$ cat config.mk
export PLATFORM = asap7
export DESIGN_NAME = acb_word_port_flat
export DESIGN_NICKNAME = d
export VERILOG_FILES = /design/src/rtl/acb_pkg.sv /design/src/rtl/acb_word_port_if.sv /design/src/rtl/acb_word_unpack.sv /design/src/rtl/acb_word_port.sv /design/src/flat_wrapper.sv
export SDC_FILE = /design/constraint.sdc
export NUM_CORES = 1
export LEC_CHECK = 0
export BUFFER_PORTS_ARGS = -buffer_cell BUFx2_ASAP7_75t_R
export CORE_AREA = 2 2 30.3 30.5
export CORNER = TC
export CTS_CLUSTER_SIZE = 40
export DETAILED_ROUTE_END_ITERATION = 7
export DIE_AREA = 0 0 32.3 32.5
export PLACE_DENSITY_LB_ADDON = 0.15
export SETUP_SLACK_MARGIN = 30.0
export SLEW_MARGIN = 15
export SYNTH_ARGS = -nofsm -noshare
export SYNTH_HDL_FRONTEND = slang
export SYNTH_SLANG_ARGS = --single-unit
$ cat constraint.sdc
# times in ps, capacitances in fF
create_clock -name clk -period 1262 [get_ports clk]
set_input_delay 63.1 -clock clk [delete_from_list [all_inputs] [get_ports clk]]
set_output_delay 63.1 -clock clk [all_outputs]
set_load 10 [all_outputs]
$ cat src/rtl/acb_pkg.sv
`default_nettype none
// ============================================================================
// Module      : acb_pkg
// Description : Shared sizes, state encoding and word pack/unpack helpers for
//               the word-serial front end of the acb GF(2^163) core.
//               N      - field width (operand and result bits)
//               WORD_W - stream word width
//               NWORDS - words per operand or result
// Revision    : 1.0 - initial release
// ============================================================================
package acb_pkg;

  localparam int N        = 163;
  localparam int WORD_W   = 32;
  localparam int NWORDS   = (N + WORD_W - 1) / WORD_W;
  localparam int WCNT_W   = $clog2(2 * NWORDS);
  // The most-significant word only carries the bits above LAST_LSB.
  localparam int LAST_LSB = (NWORDS - 1) * WORD_W;
  localparam int TOP_W    = N - LAST_LSB;

  typedef enum logic [1:0] {
    S_LOAD  = 2'd0,
    S_START = 2'd1,
    S_WAIT  = 2'd2,
    S_OUT   = 2'd3
  } state_t;

  // Overwrite word idx of v; for the top word only the low TOP_W bits land.
  function automatic logic [N-1:0] put_word(input logic [N-1:0]      v,
                                            input logic [WCNT_W-1:0] idx,
                                            input logic [WORD_W-1:0] w);
    logic [N-1:0] r;
    r = v;
    for (int i = 0; i < NWORDS - 1; i++) begin
      if (idx == WCNT_W'(i)) r[i*WORD_W +: WORD_W] = w;
    end
    if (idx == WCNT_W'(NWORDS - 1)) r[N-1:LAST_LSB] = w[TOP_W-1:0];
    return r;
  endfunction

  // Read word idx of v, zero-extended above bit N-1; out-of-range reads 0.
  function automatic logic [WORD_W-1:0] get_word(input logic [N-1:0]      v,
                                                 input logic [WCNT_W-1:0] idx);
    logic [WORD_W-1:0] r;
    r = '0;
    for (int i = 0; i < NWORDS - 1; i++) begin
      if (idx == WCNT_W'(i)) r = v[i*WORD_W +: WORD_W];
    end
    if (idx == WCNT_W'(NWORDS - 1)) r[TOP_W-1:0] = v[N-1:LAST_LSB];
    return r;
  endfunction

endpackage
`default_nettype wire

$ cat src/rtl/acb_word_port_if.sv
`default_nettype none
// ============================================================================
// Module      : acb_word_port_if
// Description : 32-bit operand-in / result-out stream bundle of acb_word_port.
//               in_valid/in_ready/in_data/in_cfg    - operand word stream
//               out_valid/out_ready/out_data/out_last - result word stream
//               master : bus side (drives operands, consumes results)
//               slave  : acb_word_port side
// Revision    : 1.0 - initial release
// ============================================================================
interface acb_word_port_if;
  import acb_pkg::*;

  logic              in_valid;
  logic              in_ready;
  logic [WORD_W-1:0] in_data;
  logic              in_cfg;
  logic              out_valid;
  logic              out_ready;
  logic [WORD_W-1:0] out_data;
  logic              out_last;

  modport master (
    output in_valid, in_data, in_cfg, out_ready,
    input  in_ready, out_valid, out_data, out_last
  );

  modport slave (
    input  in_valid, in_data, in_cfg, out_ready,
    output in_ready, out_valid, out_data, out_last
  );

endinterface
`default_nettype wire

$ cat src/rtl/acb_word_unpack.sv
`default_nettype none
// ============================================================================
// Module      : acb_word_unpack
// Description : Result register for the acb core with a word-select mux.
//               clk, rst  - clock, asynchronous active-high reset
//               capture   - load c_in into the result register
//               c_in      - 163-bit result from the core
//               word_sel  - index of the word presented on word_out
//               word_out  - selected word, zero-extended above bit 162
//               last      - word_sel addresses the final word
// Revision    : 1.0 - initial release
// ============================================================================
module acb_word_unpack
  import acb_pkg::*;
(
  input  logic              clk,
  input  logic              rst,
  input  logic              capture,
  input  logic [N-1:0]      c_in,
  input  logic [WCNT_W-1:0] word_sel,
  output logic [WORD_W-1:0] word_out,
  output logic              last
);

  localparam logic [WCNT_W-1:0] c_last_word = WCNT_W'(NWORDS - 1);

  logic [N-1:0] r_c;

  always_ff @(posedge clk or posedge rst) begin
    if (rst)          r_c <= '0;
    else if (capture) r_c <= c_in;
  end

  assign word_out = get_word(r_c, word_sel);
  assign last     = (word_sel == c_last_word);

endmodule
`default_nettype wire

$ cat src/rtl/acb_word_port.sv
`default_nettype none
// ============================================================================
// Module      : acb_word_port
// Description : Word-serial front end for the acb GF(2^163) core. Packs A and
//               B from 32-bit words, pulses the core start, captures C on
//               done and streams it back as 32-bit words.
//               clk, rst          - clock, asynchronous active-high reset
//               bus (slave)       - operand-in / result-out word streams
//               busy              - start or wait phase in progress
//               err               - sticky watchdog flag
//               acb_A/B/enable/configuration - operands and start to core
//               acb_C/acb_done    - result and completion from core
//               Optional macro ACB_WORD_PORT_TIMEOUT_EN adds a watchdog of
//               TIMEOUT_CYC cycles on the wait phase; without it err is 0.
// Revision    : 1.0 - initial release
// ============================================================================
module acb_word_port
    import acb_pkg::*;
#(
    parameter int TIMEOUT_CYC = 511
)
(
    input  logic                  clk,
    input  logic                  rst,
    acb_word_port_if.slave        bus,
    output logic                  busy,
    output logic                  err,
    output logic [N-1:0]          acb_A,
    output logic [N-1:0]          acb_B,
    output logic                  acb_enable,
    output logic                  acb_configuration,
    input  logic [N-1:0]          acb_C,
    input  logic                  acb_done
);

    localparam logic [WCNT_W-1:0] c_last_in  = WCNT_W'(2 * NWORDS - 1);
    localparam logic [WCNT_W-1:0] c_last_out = WCNT_W'(NWORDS - 1);
    localparam logic [WCNT_W-1:0] c_b_base   = WCNT_W'(NWORDS);

    state_t            r_state, w_state_nxt;
    logic [WCNT_W-1:0] r_wcnt, w_wcnt_nxt;
    logic [N-1:0]      r_a, r_b;
    logic              r_cfg;
    logic              w_in_fire, w_capture, w_timeout, w_fill_b;
    logic [WCNT_W-1:0] w_word_idx;
    logic [WORD_W-1:0] w_res_word;
    logic              w_res_last;

    assign w_in_fire = (r_state == S_LOAD) && bus.in_valid;
    assign w_capture = (r_state == S_WAIT) && acb_done;

`ifdef ACB_WORD_PORT_TIMEOUT_EN
    localparam int TMO_W = $clog2(TIMEOUT_CYC + 1);
    logic [TMO_W-1:0] r_tmo;
    logic             r_err;

    // Counts completed wait cycles; fires on the last allowed one.
    assign w_timeout = (r_state == S_WAIT) && !acb_done &&
                       (r_tmo == TMO_W'(TIMEOUT_CYC - 1));

    always_ff @(posedge clk or posedge rst) begin
        if (rst) begin
            r_tmo <= '0;
            r_err <= 1'b0;
        end else begin
            if ((r_state == S_WAIT) && !acb_done && !w_timeout) r_tmo <= r_tmo + 1'b1;
            else                                                r_tmo <= '0;
            if (w_timeout)                           r_err <= 1'b1;
            else if (w_in_fire && (r_wcnt == '0))    r_err <= 1'b0;
        end
    end

    assign err = r_err;
`else
    assign w_timeout = 1'b0;
    assign err       = 1'b0;
`endif

    always_ff @(posedge clk or posedge rst) begin
        if (rst) begin
            r_state <= S_LOAD;
            r_wcnt  <= '0;
        end else begin
            r_state <= w_state_nxt;
            r_wcnt  <= w_wcnt_nxt;
        end
    end

    always_comb begin
        w_state_nxt = r_state;
        w_wcnt_nxt  = r_wcnt;
        case (r_state)
            S_LOAD: begin
                if (bus.in_valid) begin
                    if (r_wcnt == c_last_in) begin
                        w_wcnt_nxt  = '0;
                        w_state_nxt = S_START;
                    end else begin
                        w_wcnt_nxt  = r_wcnt + 1'b1;
                    end
                end
            end
            S_START: w_state_nxt = S_WAIT;
            S_WAIT: begin
                if (acb_done) begin
                    w_state_nxt = S_OUT;
                end else if (w_timeout) begin
                    w_state_nxt = S_LOAD;
                    w_wcnt_nxt  = '0;
                end
            end
            S_OUT: begin
                if (bus.out_ready) begin
                    if (r_wcnt == c_last_out) begin
                        w_wcnt_nxt  = '0;
                        w_state_nxt = S_LOAD;
                    end else begin
                        w_wcnt_nxt  = r_wcnt + 1'b1;
                    end
                end
            end
            default: begin
                w_state_nxt = S_LOAD;
                w_wcnt_nxt  = '0;
            end
        endcase
    end

    // Words 0..NWORDS-1 go to A, the next NWORDS to B.
    assign w_fill_b   = (r_wcnt >= c_b_base);
    assign w_word_idx = w_fill_b ? (r_wcnt - c_b_base) : r_wcnt;

    always_ff @(posedge clk or posedge rst) begin
        if (rst) begin
            r_a   <= '0;
            r_b   <= '0;
            r_cfg <= 1'b0;
        end else if (w_in_fire) begin
            if (w_fill_b) r_b <= put_word(r_b, w_word_idx, bus.in_data);
            else          r_a <= put_word(r_a, w_word_idx, bus.in_data);
            if (r_wcnt == '0) r_cfg <= bus.in_cfg;
        end
    end

    acb_word_unpack u_unpack (
        .clk      (clk),
        .rst      (rst),
        .capture  (w_capture),
        .c_in     (acb_C),
        .word_sel (r_wcnt),
        .word_out (w_res_word),
        .last     (w_res_last)
    );

    assign bus.in_ready      = (r_state == S_LOAD);
    assign bus.out_valid     = (r_state == S_OUT);
    assign bus.out_data      = (r_state == S_OUT) ? w_res_word : '0;
    assign bus.out_last      = (r_state == S_OUT) && w_res_last;
    assign busy              = (r_state == S_START) || (r_state == S_WAIT);
    assign acb_enable        = (r_state == S_START);
    assign acb_A             = r_a;
    assign acb_B             = r_b;
    assign acb_configuration = r_cfg;

endmodule
`default_nettype wire
$ cat src/flat_wrapper.sv
// flat-port wrapper written by rule: the top's interface ports become plain ports
module acb_word_port_flat import acb_pkg::*;
#(
    parameter int TIMEOUT_CYC = 511
)
  (clk, rst, busy, err, acb_A, acb_B, acb_enable, acb_configuration, acb_C, acb_done, bus_in_valid, bus_in_data, bus_in_cfg, bus_out_ready, bus_in_ready, bus_out_valid, bus_out_data, bus_out_last);
  acb_word_port_if bus_i ();
  input  logic clk;
  input  logic rst;
  output logic busy;
  output logic err;
  output logic [N-1:0] acb_A;
  output logic [N-1:0] acb_B;
  output logic acb_enable;
  output logic acb_configuration;
  input  logic [N-1:0] acb_C;
  input  logic acb_done;
  input wire logic [$bits(bus_i.in_valid)-1:0] bus_in_valid;
  input wire logic [$bits(bus_i.in_data)-1:0] bus_in_data;
  input wire logic [$bits(bus_i.in_cfg)-1:0] bus_in_cfg;
  input wire logic [$bits(bus_i.out_ready)-1:0] bus_out_ready;
  output wire logic [$bits(bus_i.in_ready)-1:0] bus_in_ready;
  output wire logic [$bits(bus_i.out_valid)-1:0] bus_out_valid;
  output wire logic [$bits(bus_i.out_data)-1:0] bus_out_data;
  output wire logic [$bits(bus_i.out_last)-1:0] bus_out_last;
  assign bus_i.in_valid = bus_in_valid;
  assign bus_i.in_data = bus_in_data;
  assign bus_i.in_cfg = bus_in_cfg;
  assign bus_i.out_ready = bus_out_ready;
  assign bus_in_ready = bus_i.in_ready;
  assign bus_out_valid = bus_i.out_valid;
  assign bus_out_data = bus_i.out_data;
  assign bus_out_last = bus_i.out_last;
  acb_word_port #(.TIMEOUT_CYC(TIMEOUT_CYC)) u_core (.clk(clk), .rst(rst), .bus(bus_i), .busy(busy), .err(err), .acb_A(acb_A), .acb_B(acb_B), .acb_enable(acb_enable), .acb_configuration(acb_configuration), .acb_C(acb_C), .acb_done(acb_done));
endmodule
==> summary.txt, run 1 <==
Clock tree
  – Worst-Skew Late Latency: 99 ps
  – CTS tree: done
  – Num Clock Sinks: 496
  – H-tree depth: 1
  – CTS Root Cell: BUFx8
  – Post-CTS resize count: 0
  – Clock slew at reported path FFs: 19 ps
  – Total CTS buffers: 28
  – Clock Path Buffers: 3

Drt
  – DRC violations left: 0
  – Drt wl/cell: 2.51 µm
  – M2 Wirelength: 3.46 mm
  – WL M4: 1.31 mm
  – Initial DRC Count: 585
  – Via density: 6.71
  – DRT Wirelength: 9.63 mm
  – M3 WL: 4.47 mm
  – ANT nets after route: 0
  – DR vias: 25789
  – First-pass DRT Iterations: 5

Floorplanning
  – IO Pins: 566
  – Core area: 793 µm²
  – Starting Density: 43.0%
  – Row cnt: 104
  – Die Height: 32.5 µm
  – Die Wd: 32.3 µm
  – Total Die Area: 1050 µm²

Hold path
  – Worst hold start: bus_in_data[26]
  – Hold Crit Class: input pin to flop

Final layout
  – Footprint of the multi-input gates: 121 µm²
  – # diodes: 0
  – Share of cells above drive strength 1: 44.0%
  – Design area: 435 µm²
  – # fillers: 4157
  – Reg area: 188 µm²
  – Layout area overhead: 27.6%
  – Final nets: 3763
  – Finished Layout Cells: 3845

STA
  – Worst-case clock skew: 7.56 ps
  – Slew Viols, Final: 0
  – Tmin final: 635 ps
  – Actual slew at the worst max-slew pin: 264 ps
  – Setup violators final: 0
  – Tcrit/Tclk final: 50.3%
  – Setup_tns: 0 ps
  – Unrepaired setup endpoints after global routing: false
  – Post-route setup slack: 627 ps
  – Final Hold Fails: 0
  – Fmax: 1.57 GHz
  – Relative slew margins: 17.6%

GRT
  – Pin count of the biggest net entering global routing: 139
  – Grt total ovfl: 0
  – Number of global-route vias before repair: 22843
  – Tot GR Track Use: 10.5%
  – First-pass GRT wire length: 14.0 mm

Synth
  – Syn Inst Count: 2280
  – Cell area after synthesis: 341 µm²
  – Synth unique cells: 33
  – Post-synthesis compound-gate area fraction: 19.2%
  – Adder-Cell Fraction of Synth Area: 0%
  – Dominant cell type by area after synthesis: DFFASRHQNx1
  – Area share of and/or/nand/nor cells after synthesis: 16.2%
  – Xor-xnor portion of the synthesized cell area: 0.0941%
  – Top cell type's share of synthesized area: 55.2%
  – Combinational family with the most area after synthesis: compound AO/OA/AOI/OAI gates
  – Post-Syn Area per Cell: 0.149 µm²
  – Synth top area cells: DFFASRHQNx1 55%, OA21x2 15%, NAND2x1 13%
  – Warnings from Yosys: 1
  – Sequential fraction of the synthesis area: 55.2%
  – #FFs+latches synth: 496

Place
  – Post-Place Setup Slack: 667 ps
  – Placed cell area: 397 µm²
  – Routability cong.: 0.574
  – Placed cell count: 3441
  – Post-DP HPWL: 6.85 mm
  – Port bufs: 564

Pwr
  – Pleak: 359 nW
  – Maximum vdd drop: 2.19 mV
  – Total Power: 1.81 mW
  – Power Dens Cells: 4170 nW/µm²

Critical path
  – CP most frequent cell: OA211x2
  – Worst EP arrival: 572 ps
  – Critical path class: flop to primary output
  – Top Family by Delay on Critical Path: buffers and inverters
  – Critical path startpoint: u_core.r_wcnt[0]
  – Startpoint class of the critical path: flop
  – Crit-path cells: BUFx3 -> INVx2 -> OA211x2 -> OA211x2 -> OA21x2 -> BUFx2
  – Critical Path RT: 1199 ps
  – Worst-path fanout max: 73
  – Worst reg2reg startpoint: u_core.r_wcnt[0]
  – CP peak stage delay: 141 ps
  – WP buf/inv: 3
  – Slowest cell on crit path: INVx2
  – Crit end category: primary output

Run status
  – Outcome: complete, no violations

Flow run
  – Max cap viols: 0
## flip-flops by register name (all words and copies together), names as in the netlist
register,cells
u_core.acb_configuration,1
u_core.r_wcnt,4
u_core.acb_B,163
u_core.u_unpack.r_c,163
u_core.r_state,2
u_core.acb_A,163
## worst reg2reg max path, stage delays in order, from the launching register on
cell and delay (ps):
DFFASRHQNx1 55, BUFx3 76, INVx2 148, OR5x1 121, BUFx3 70, NAND2x1 79, OA21x2 28
## report_power, final
part,switching [mW],internal [mW]
combinational,0.480,0.321
clock,0.169,0.172
sequential,0.0816,0.590
total,0.731,1.08
## final timing paths
path,end,slack (ps),cells past startpoint
worst min register to register,u_core.u_unpack.r_c[67],69,2
min in group asynchronous,u_core.u_unpack.r_c[126],7,4
worst min-delay path,u_core.acb_B[122],5,2
worst max register to register,u_core.acb_B[67],665,6
max in group asynchronous,u_core.acb_B[65],918,7
worst max-delay path,bus_out_data[0],627,6
## cell families (layout without fill, tap and decap cells)
family / after synthesis / count (layout)
other: 2 / 497
buffers and inverters: 529 / 1338
AO/OA/AOI/OAI: 628 / 628
AND/OR/NAND/NOR: 623 / 623
flip-flops: 496 / 496
XOR/XNOR: 2 / 2
## placed cells by master (no fill, tap or decap), types with 3 or more instances in the layout
master       instances
AND2x2              35
AND3x1               3
AO21x1              55
AOI21x1             22
BUFx10               3
BUFx16f             27
BUFx2              916
BUFx3               17
BUFx6f               4
BUFx8                6
DFFASRHQNx1        496
INVx1              345
INVx3                8
INVx4                3
NAND2x1            515
OA211x2             14
OA21x2             503
OA22x2              21
OAI22x1              8
OR2x2                4
OR3x1               47
OR4x1                5
OR5x1                7
TIEHIx1            496
## layout make-up
class                   instances  share of cell area (%)
multi-input cells            1253                    27.8
tie cells                     497                    5.00
well taps                     261                    1.75
clock buffers                  37                    2.30
repair buffers                938                    16.1
inverters                     348                    3.53
flip-flops and latches        496                    43.2
clock inverters                15                   0.305
## per-layer routing
metal | global-route usage [%] | share of wire, %
M2 | 24.7 | 36
M3 | 20.6 | 46
M4 | 3.94 | 14
M5 | 2.49 | 4.1
M6 | 0 | 0
M7 | 0 | 0
## cell usage after synthesis
cell type and number:
TIELOx1 1, NAND2x2 1, AND4x1 1, OA21x2 503, AO21x1 55, BUFx2 102
OA22x2 21, BUFx12f 6, NOR2x1 2, INVx2 1, OR3x1 47, NAND2x1 515
AND3x1 3, BUFx4f 13, AOI21x1 22, NAND3x2 1, OAI21x1 1, OA211x2 14
BUFx6f 15, OAI22x1 8, XNOR2x2 1, OR4x1 5, TIEHIx1 1, XOR2x2 1
BUFx3 45, AND5x1 2, OA33x2 2, AO33x2 2, INVx1 347, OR2x2 4
DFFASRHQNx1 496, AND2x2 35, OR5x1 7
## stage by stage
| step | hold slack, ps | utilization, % |
|---|---|---|
| final | 4.74 | 54.8 |
| after global routing | 0.277 | 54.8 |
| after floorplan | 67.6 | - |
| after global placement | 70.0 | 50.0 |
| after detailed placement | 69.8 | 50.0 |
| after CTS | 0.0401 | 54.6 |
## timing repair
action,CTS,global route
hold buffers,336,13
endpoints found under the hold margin,319,63
setup buffers,0,0
Note: power is estimated with default switching activity, not from simulation.
==> inputs of run 2 (changes only) <==
Clock period 1262 ps to 626 ps, I/O delays scaled along.
==> run 2 against run 1 <==
  * Critical path depth is 2 lower
  * Total power rose by 120%
  * Wire length rose by 9.6%
  * Critical path type unchanged
  * Clock-buffer cell count stayed put
  * Cell count increased by 10%
  * Sequential power increased by 100%
  * Register-to-register slack worse by 490 ps
  * Non-clock buffer count rose by 393
  * Via count is 9.4% higher
  * Largest cell class unchanged
  * Largest power group unchanged
  * Cell area rose by 6.9%
  * Combinational power increased by 130%
==> summary.txt, run 2 (synthesis gave the netlist of run 1 again) <==
Final layout
  – # diodes: 0
  – Layout area overhead: 36.5%
  – Most frequent cells in the layout: 1295 x BUFx2, 515 x NAND2x1, 503 x OA21x2
  – Final nets: 4156
  – Share of cells above drive strength 1: 49.6%
  – Design area: 465 µm²
  – Most common cell after layout, fill and taps aside: BUFx2

Critical path
  – WP buf/inv: 2
  – Startpoint class of the critical path: flop
  – Critical Path RT: 595 ps
  – Top Family by Delay on Critical Path: buffers and inverters
  – Critical path class: flop to primary output
  – Crit-path cells: OR2x2 -> INVx1 -> OA21x2 -> BUFx2
  – CP peak stage delay: 108 ps
  – Crit end category: primary output
  – Worst EP arrival: 498 ps
  – Worst-path fanout max: 24
  – Slowest cell on crit path: OR2x2

Pwr
  – Power Dens Cells: 8410 nW/µm²
  – Total Power: 3.91 mW
  – Pleak: 391 nW
  – Maximum vdd drop: 3.29 mV

Drt
  – Initial DRC Count: 761
  – Drt wl/cell: 2.49 µm
  – DR vias: 28222
  – DRC violations left: 0
  – ANT nets after route: 0
  – First-pass DRT Iterations: 4
  – DRT Wirelength: 10.6 mm
  – Via density: 6.66

Clock tree
  – Num Clock Sinks: 496
  – H-tree depth: 1
  – Total CTS buffers: 28
  – CTS Root Cell: BUFx8
  – CTS tree: done
  – Clock Path Buffers: 3
  – Clock slew at reported path FFs: 20 ps
  – Worst-Skew Late Latency: 104 ps

STA
  – Setup violators final: 0
  – Fmax: 1.89 GHz
  – Tmin final: 529 ps
  – Relative slew margins: 24.5%
  – Worst-case clock skew: 12.1 ps
  – Actual slew at the worst max-slew pin: 242 ps
  – Final Hold Fails: 0
  – Setup_tns: 0 ps
  – Tcrit/Tclk final: 84.5%
  – Post-route setup slack: 96.9 ps
  – Unrepaired setup endpoints after global routing: false
  – Slew Viols, Final: 0

GRT
  – First-pass GRT wire length: 15.3 mm
  – Pin count of the biggest net entering global routing: 148
  – Grt total ovfl: 0
  – Tot GR Track Use: 11.5%
  – Number of global-route vias before repair: 25121

Floorplanning
  – Row cnt: 104
  – IO Pins: 566
  – Starting Density: 43.0%
  – Total Die Area: 1050 µm²
  – Core area: 793 µm²
  – Die Wd: 32.3 µm
  – Die Height: 32.5 µm

Place
  – Post-DP HPWL: 7.06 mm
  – Port bufs: 564
  – Placed cell area: 398 µm²
  – Post-Place Setup Slack: 183 ps
  – Routability cong.: 0.571

Run status
  – Outcome: complete, no violations

Hold path
  – Hold Crit Class: input pin to flop

Flow run
  – Max cap viols: 0
## run 2: cell count changes in the layout (fill, tap and decap cells not counted), sizes merged
cell     change
BUF        +393
INV          -2
CKINVDC      +2
## run 2: repair_timing
item / 4_1_cts / 5_1_grt
setup buffers: 0 / 0
hold endpoints to repair: 616 / 31
hold buffers: 701 / 30
## run 2: layout make-up
cell class	instances	area (µm²)
fillers	4025	328
well taps	261	7.61
repair buffers	1331	99.3
multi-input cells	1253	121
clock buffers	37	10.3
tie cells	497	21.7
flip-flops and latches	496	188
clock inverters	15	1.85
inverters	348	15.4
## run 2: report_power, final
group | switching, mW | internal [mW] | leakage (nW)
combinational | 1.04 | 0.801 | 274
clock | 0.350 | 0.359 | 17.8
sequential | 0.170 | 1.19 | 99.2
total | 1.56 | 2.35 | 391
## run 2: worst reg2reg max path, stage by stage, from the launching register on
cell	delay (ps)
DFFASRHQNx1	59
BUFx3	76
NAND2x1	48
OR5x1	113
BUFx3	78
NAND2x1	27
OA21x2	24
## run 2: routing by layer
| metal | routed length, µm | global-route usage (%) | vias up |
|---|---|---|---|
| M7 | 0 | 0 | - |
| M6 | 0 | 0 | 0 |
| M5 | 479 | 3.15 | 6 |
| M4 | 1460 | 4.09 | 383 |
| M3 | 4980 | 22.5 | 2165 |
| M2 | 3640 | 26.6 | 15714 |
| M1 | - | - | 9954 |
## run 2: metrics by stage
step / instances / utilization [%] / hold slack (ps)
floorplan: 2775 / - / 42.0
global placement: 3451 / 50.2 / 58.6
detailed placement: 3451 / 50.2 / 58.7
CTS: 4204 / 58.2 / -1.04
global route: 4238 / 58.6 / -0.626
finish: 4238 / 58.6 / 1.75
## run 2: final timing paths
| path | from | cells after the start | slack (ps) | endpoint |
|---|---|---|---|---|
| max | u_core.r_state[1] | 4 | 97 | bus_out_data[15] |
| min | acb_C[156] | 5 | 2 | u_core.u_unpack.r_c[156] |
| max reg2reg | u_core.r_wcnt[2] | 6 | 180 | u_core.acb_B[73] |
| min reg2reg | u_core.acb_A[141] | 2 | 70 | u_core.acb_A[141] |
| max in group asynchronous | rst | 9 | 402 | u_core.u_unpack.r_c[144] |
| min in group asynchronous | rst | 6 | 9 | u_core.acb_B[146] |
==> inputs of run 3 (changes only) <==
Clock period 626 ps to 430 ps, I/O delays scaled along.
==> run 3 against run 2 <==
  * Setup slack worse by 66 ps
  * Total power up 50%
  * Cell area up 2.3%
  * Sequential power up 45%
  * Combinational power up 55%
  * Non-clock buffer count up 105
  * Wire length up 2.6%
  * Largest cell class unchanged
==> summary.txt, run 3 (synthesis gave the netlist of run 1 again) <==
Clock tree
  – CTS Root Cell: BUFx8
  – Clock slew at reported path FFs: 18 ps
  – Worst-Skew Late Latency: 102 ps
  – H-tree depth: 1
  – Total CTS buffers: 28
  – CTS tree: done
  – Clock Path Buffers: 3
  – Num Clock Sinks: 496

Drt
  – DRC violations left: 0
  – Via density: 6.65
  – Initial DRC Count: 687
  – M3 WL: 5.28 mm
  – ANT nets after route: 0
  – WL M4: 1.55 mm
  – M2 Wirelength: 3.53 mm
  – DR vias: 28856
  – Drt wl/cell: 2.49 µm
  – First-pass DRT Iterations: 4
  – DRT Wirelength: 10.8 mm

Floorplanning
  – Starting Density: 43.0%
  – Core area: 793 µm²
  – Die Wd: 32.3 µm
  – IO Pins: 566
  – Row cnt: 104
  – Total Die Area: 1050 µm²
  – Die Height: 32.5 µm

Pwr
  – Power Dens Cells: 12300 nW/µm²
  – Pleak: 407 nW
  – Maximum vdd drop: 5.03 mV

Critical path
  – CP peak stage delay: 69 ps
  – Crit end category: primary output
  – CP most frequent cell: BUFx6f
  – Worst EP arrival: 378 ps
  – Critical Path RT: 409 ps
  – Startpoint class of the critical path: flop
  – Top Family by Delay on Critical Path: buffers and inverters
  – Slowest cell on crit path: DFFASRHQNx1
  – Crit-path cells: BUFx6f -> NAND2x1 -> OR3x2 -> BUFx6f -> OAI22x1 -> OA21x2 -> BUFx3
  – WP buf/inv: 3
  – Worst-path fanout max: 10
  – Critical path class: flop to primary output

STA
  – Actual slew at the worst max-slew pin: 202 ps
  – Post-route setup slack: 30.5 ps
  – Setup violators final: 0
  – Setup_tns: 0 ps
  – Slew Viols, Final: 0
  – Relative slew margins: 37.0%
  – Final Hold Fails: 0
  – Fmax: 2.50 GHz
  – Worst-case clock skew: 10.5 ps
  – Tcrit/Tclk final: 92.9%
  – Unrepaired setup endpoints after global routing: true
  – Tmin final: 399 ps

Run status
  – Outcome: complete, no violations

GRT
  – Tot GR Track Use: 11.4%
  – Number of global-route vias before repair: 25237
  – Pin count of the biggest net entering global routing: 104
  – Grt total ovfl: 0
  – First-pass GRT wire length: 15.2 mm

Place
  – Post-DP HPWL: 7.11 mm
  – Port bufs: 564
  – Post-Place Setup Slack: 66.5 ps
  – Routability cong.: 0.589

Flow run
  – Max cap viols: 0

Final layout
  – Share of cells above drive strength 1: 51.0%
  – Most common cell after layout, fill and taps aside: BUFx2
  – Layout area overhead: 39.5%
  – Final nets: 4261
  – # fillers: 3915
  – # diodes: 0
  – Most frequent cells in the layout: 1357 x BUFx2, 513 x NAND2x1, 503 x OA21x2

Hold path
  – Hold Crit Class: input pin to flop
## run 3: layer usage
layer,GRT usage (%),vias up,part of all wire [%]
M1,-,10162,-
M5,2.96,6,4.2
M2,26.1,15904,33
M3,22.9,2396,49
M7,0,-,0
M4,3.77,388,14
M6,0,0,0.018
## run 3: timing repair
| action | in CTS | in global routing |
|---|---|---|
| gates cloned | 1 | 2 |
| setup endpoints to repair | 33 | 32 |
| setup buffers | 10 | 4 |
| hold buffers | 706 | 103 |
| pin swaps | 2 | 2 |
| hold endpoints to repair | 652 | 103 |
## run 3: worst paths after layout
check	start	to	slack, ps	cells past startpoint
max	u_core.r_wcnt[1]	bus_out_data[14]	31	7
min	bus_in_valid	u_core.r_wcnt[3]	3	4
max reg2reg	u_core.r_wcnt[0]	u_core.acb_B[131]	59	8
min reg2reg	u_core.acb_A[22]	u_core.acb_A[22]	70	2
max in group asynchronous	rst	u_core.acb_B[81]	250	8
min in group asynchronous	rst	u_core.u_unpack.r_c[129]	24	7
## run 3: worst min-delay path: cells and delay by family
family	cells	cell delay [ps]
buffers and inverters	2	41
AOI/OAI and AO/OA	2	55
## run 3: layout make-up
cell class                 count  area, µm²  share of cell area, %
clock inverter                 7      0.816                  0.172
tie                          497       21.7                   4.57
clock buffer                  43       11.2                   2.35
multi-input combinational   1253        121                   25.5
tap                          261       7.61                   1.60
inverter                     348       15.5                   3.26
sequential                   496        188                   39.5
timing repair buffer        1436        109                   23.0
## run 3: through the flow
step	power (mW)	utilization, %	std cells	hold slack, ps	area [µm²]
6_report	5.85	59.9	4341	2.99	475
4_1_cts	5.72	58.7	4231	-14.0	466
3_5_place_dp	4.31	50.5	3464	48.8	400
3_3_place_gp	4.30	50.5	3464	48.7	400
2_1_floorplan	3.93	-	2775	32.2	362
5_1_grt	5.99	59.9	4341	0.421	475
## run 3: power by group
group | total (mW) | leakage (nW) | internal [mW] | switching [mW]
logic | 2.85 | 290 | 1.27 | 1.57
clock network | 1.04 | 17.9 | 0.548 | 0.491
registers | 1.97 | 99.2 | 1.73 | 0.236
total | 5.85 | 407 | 3.55 | 2.30
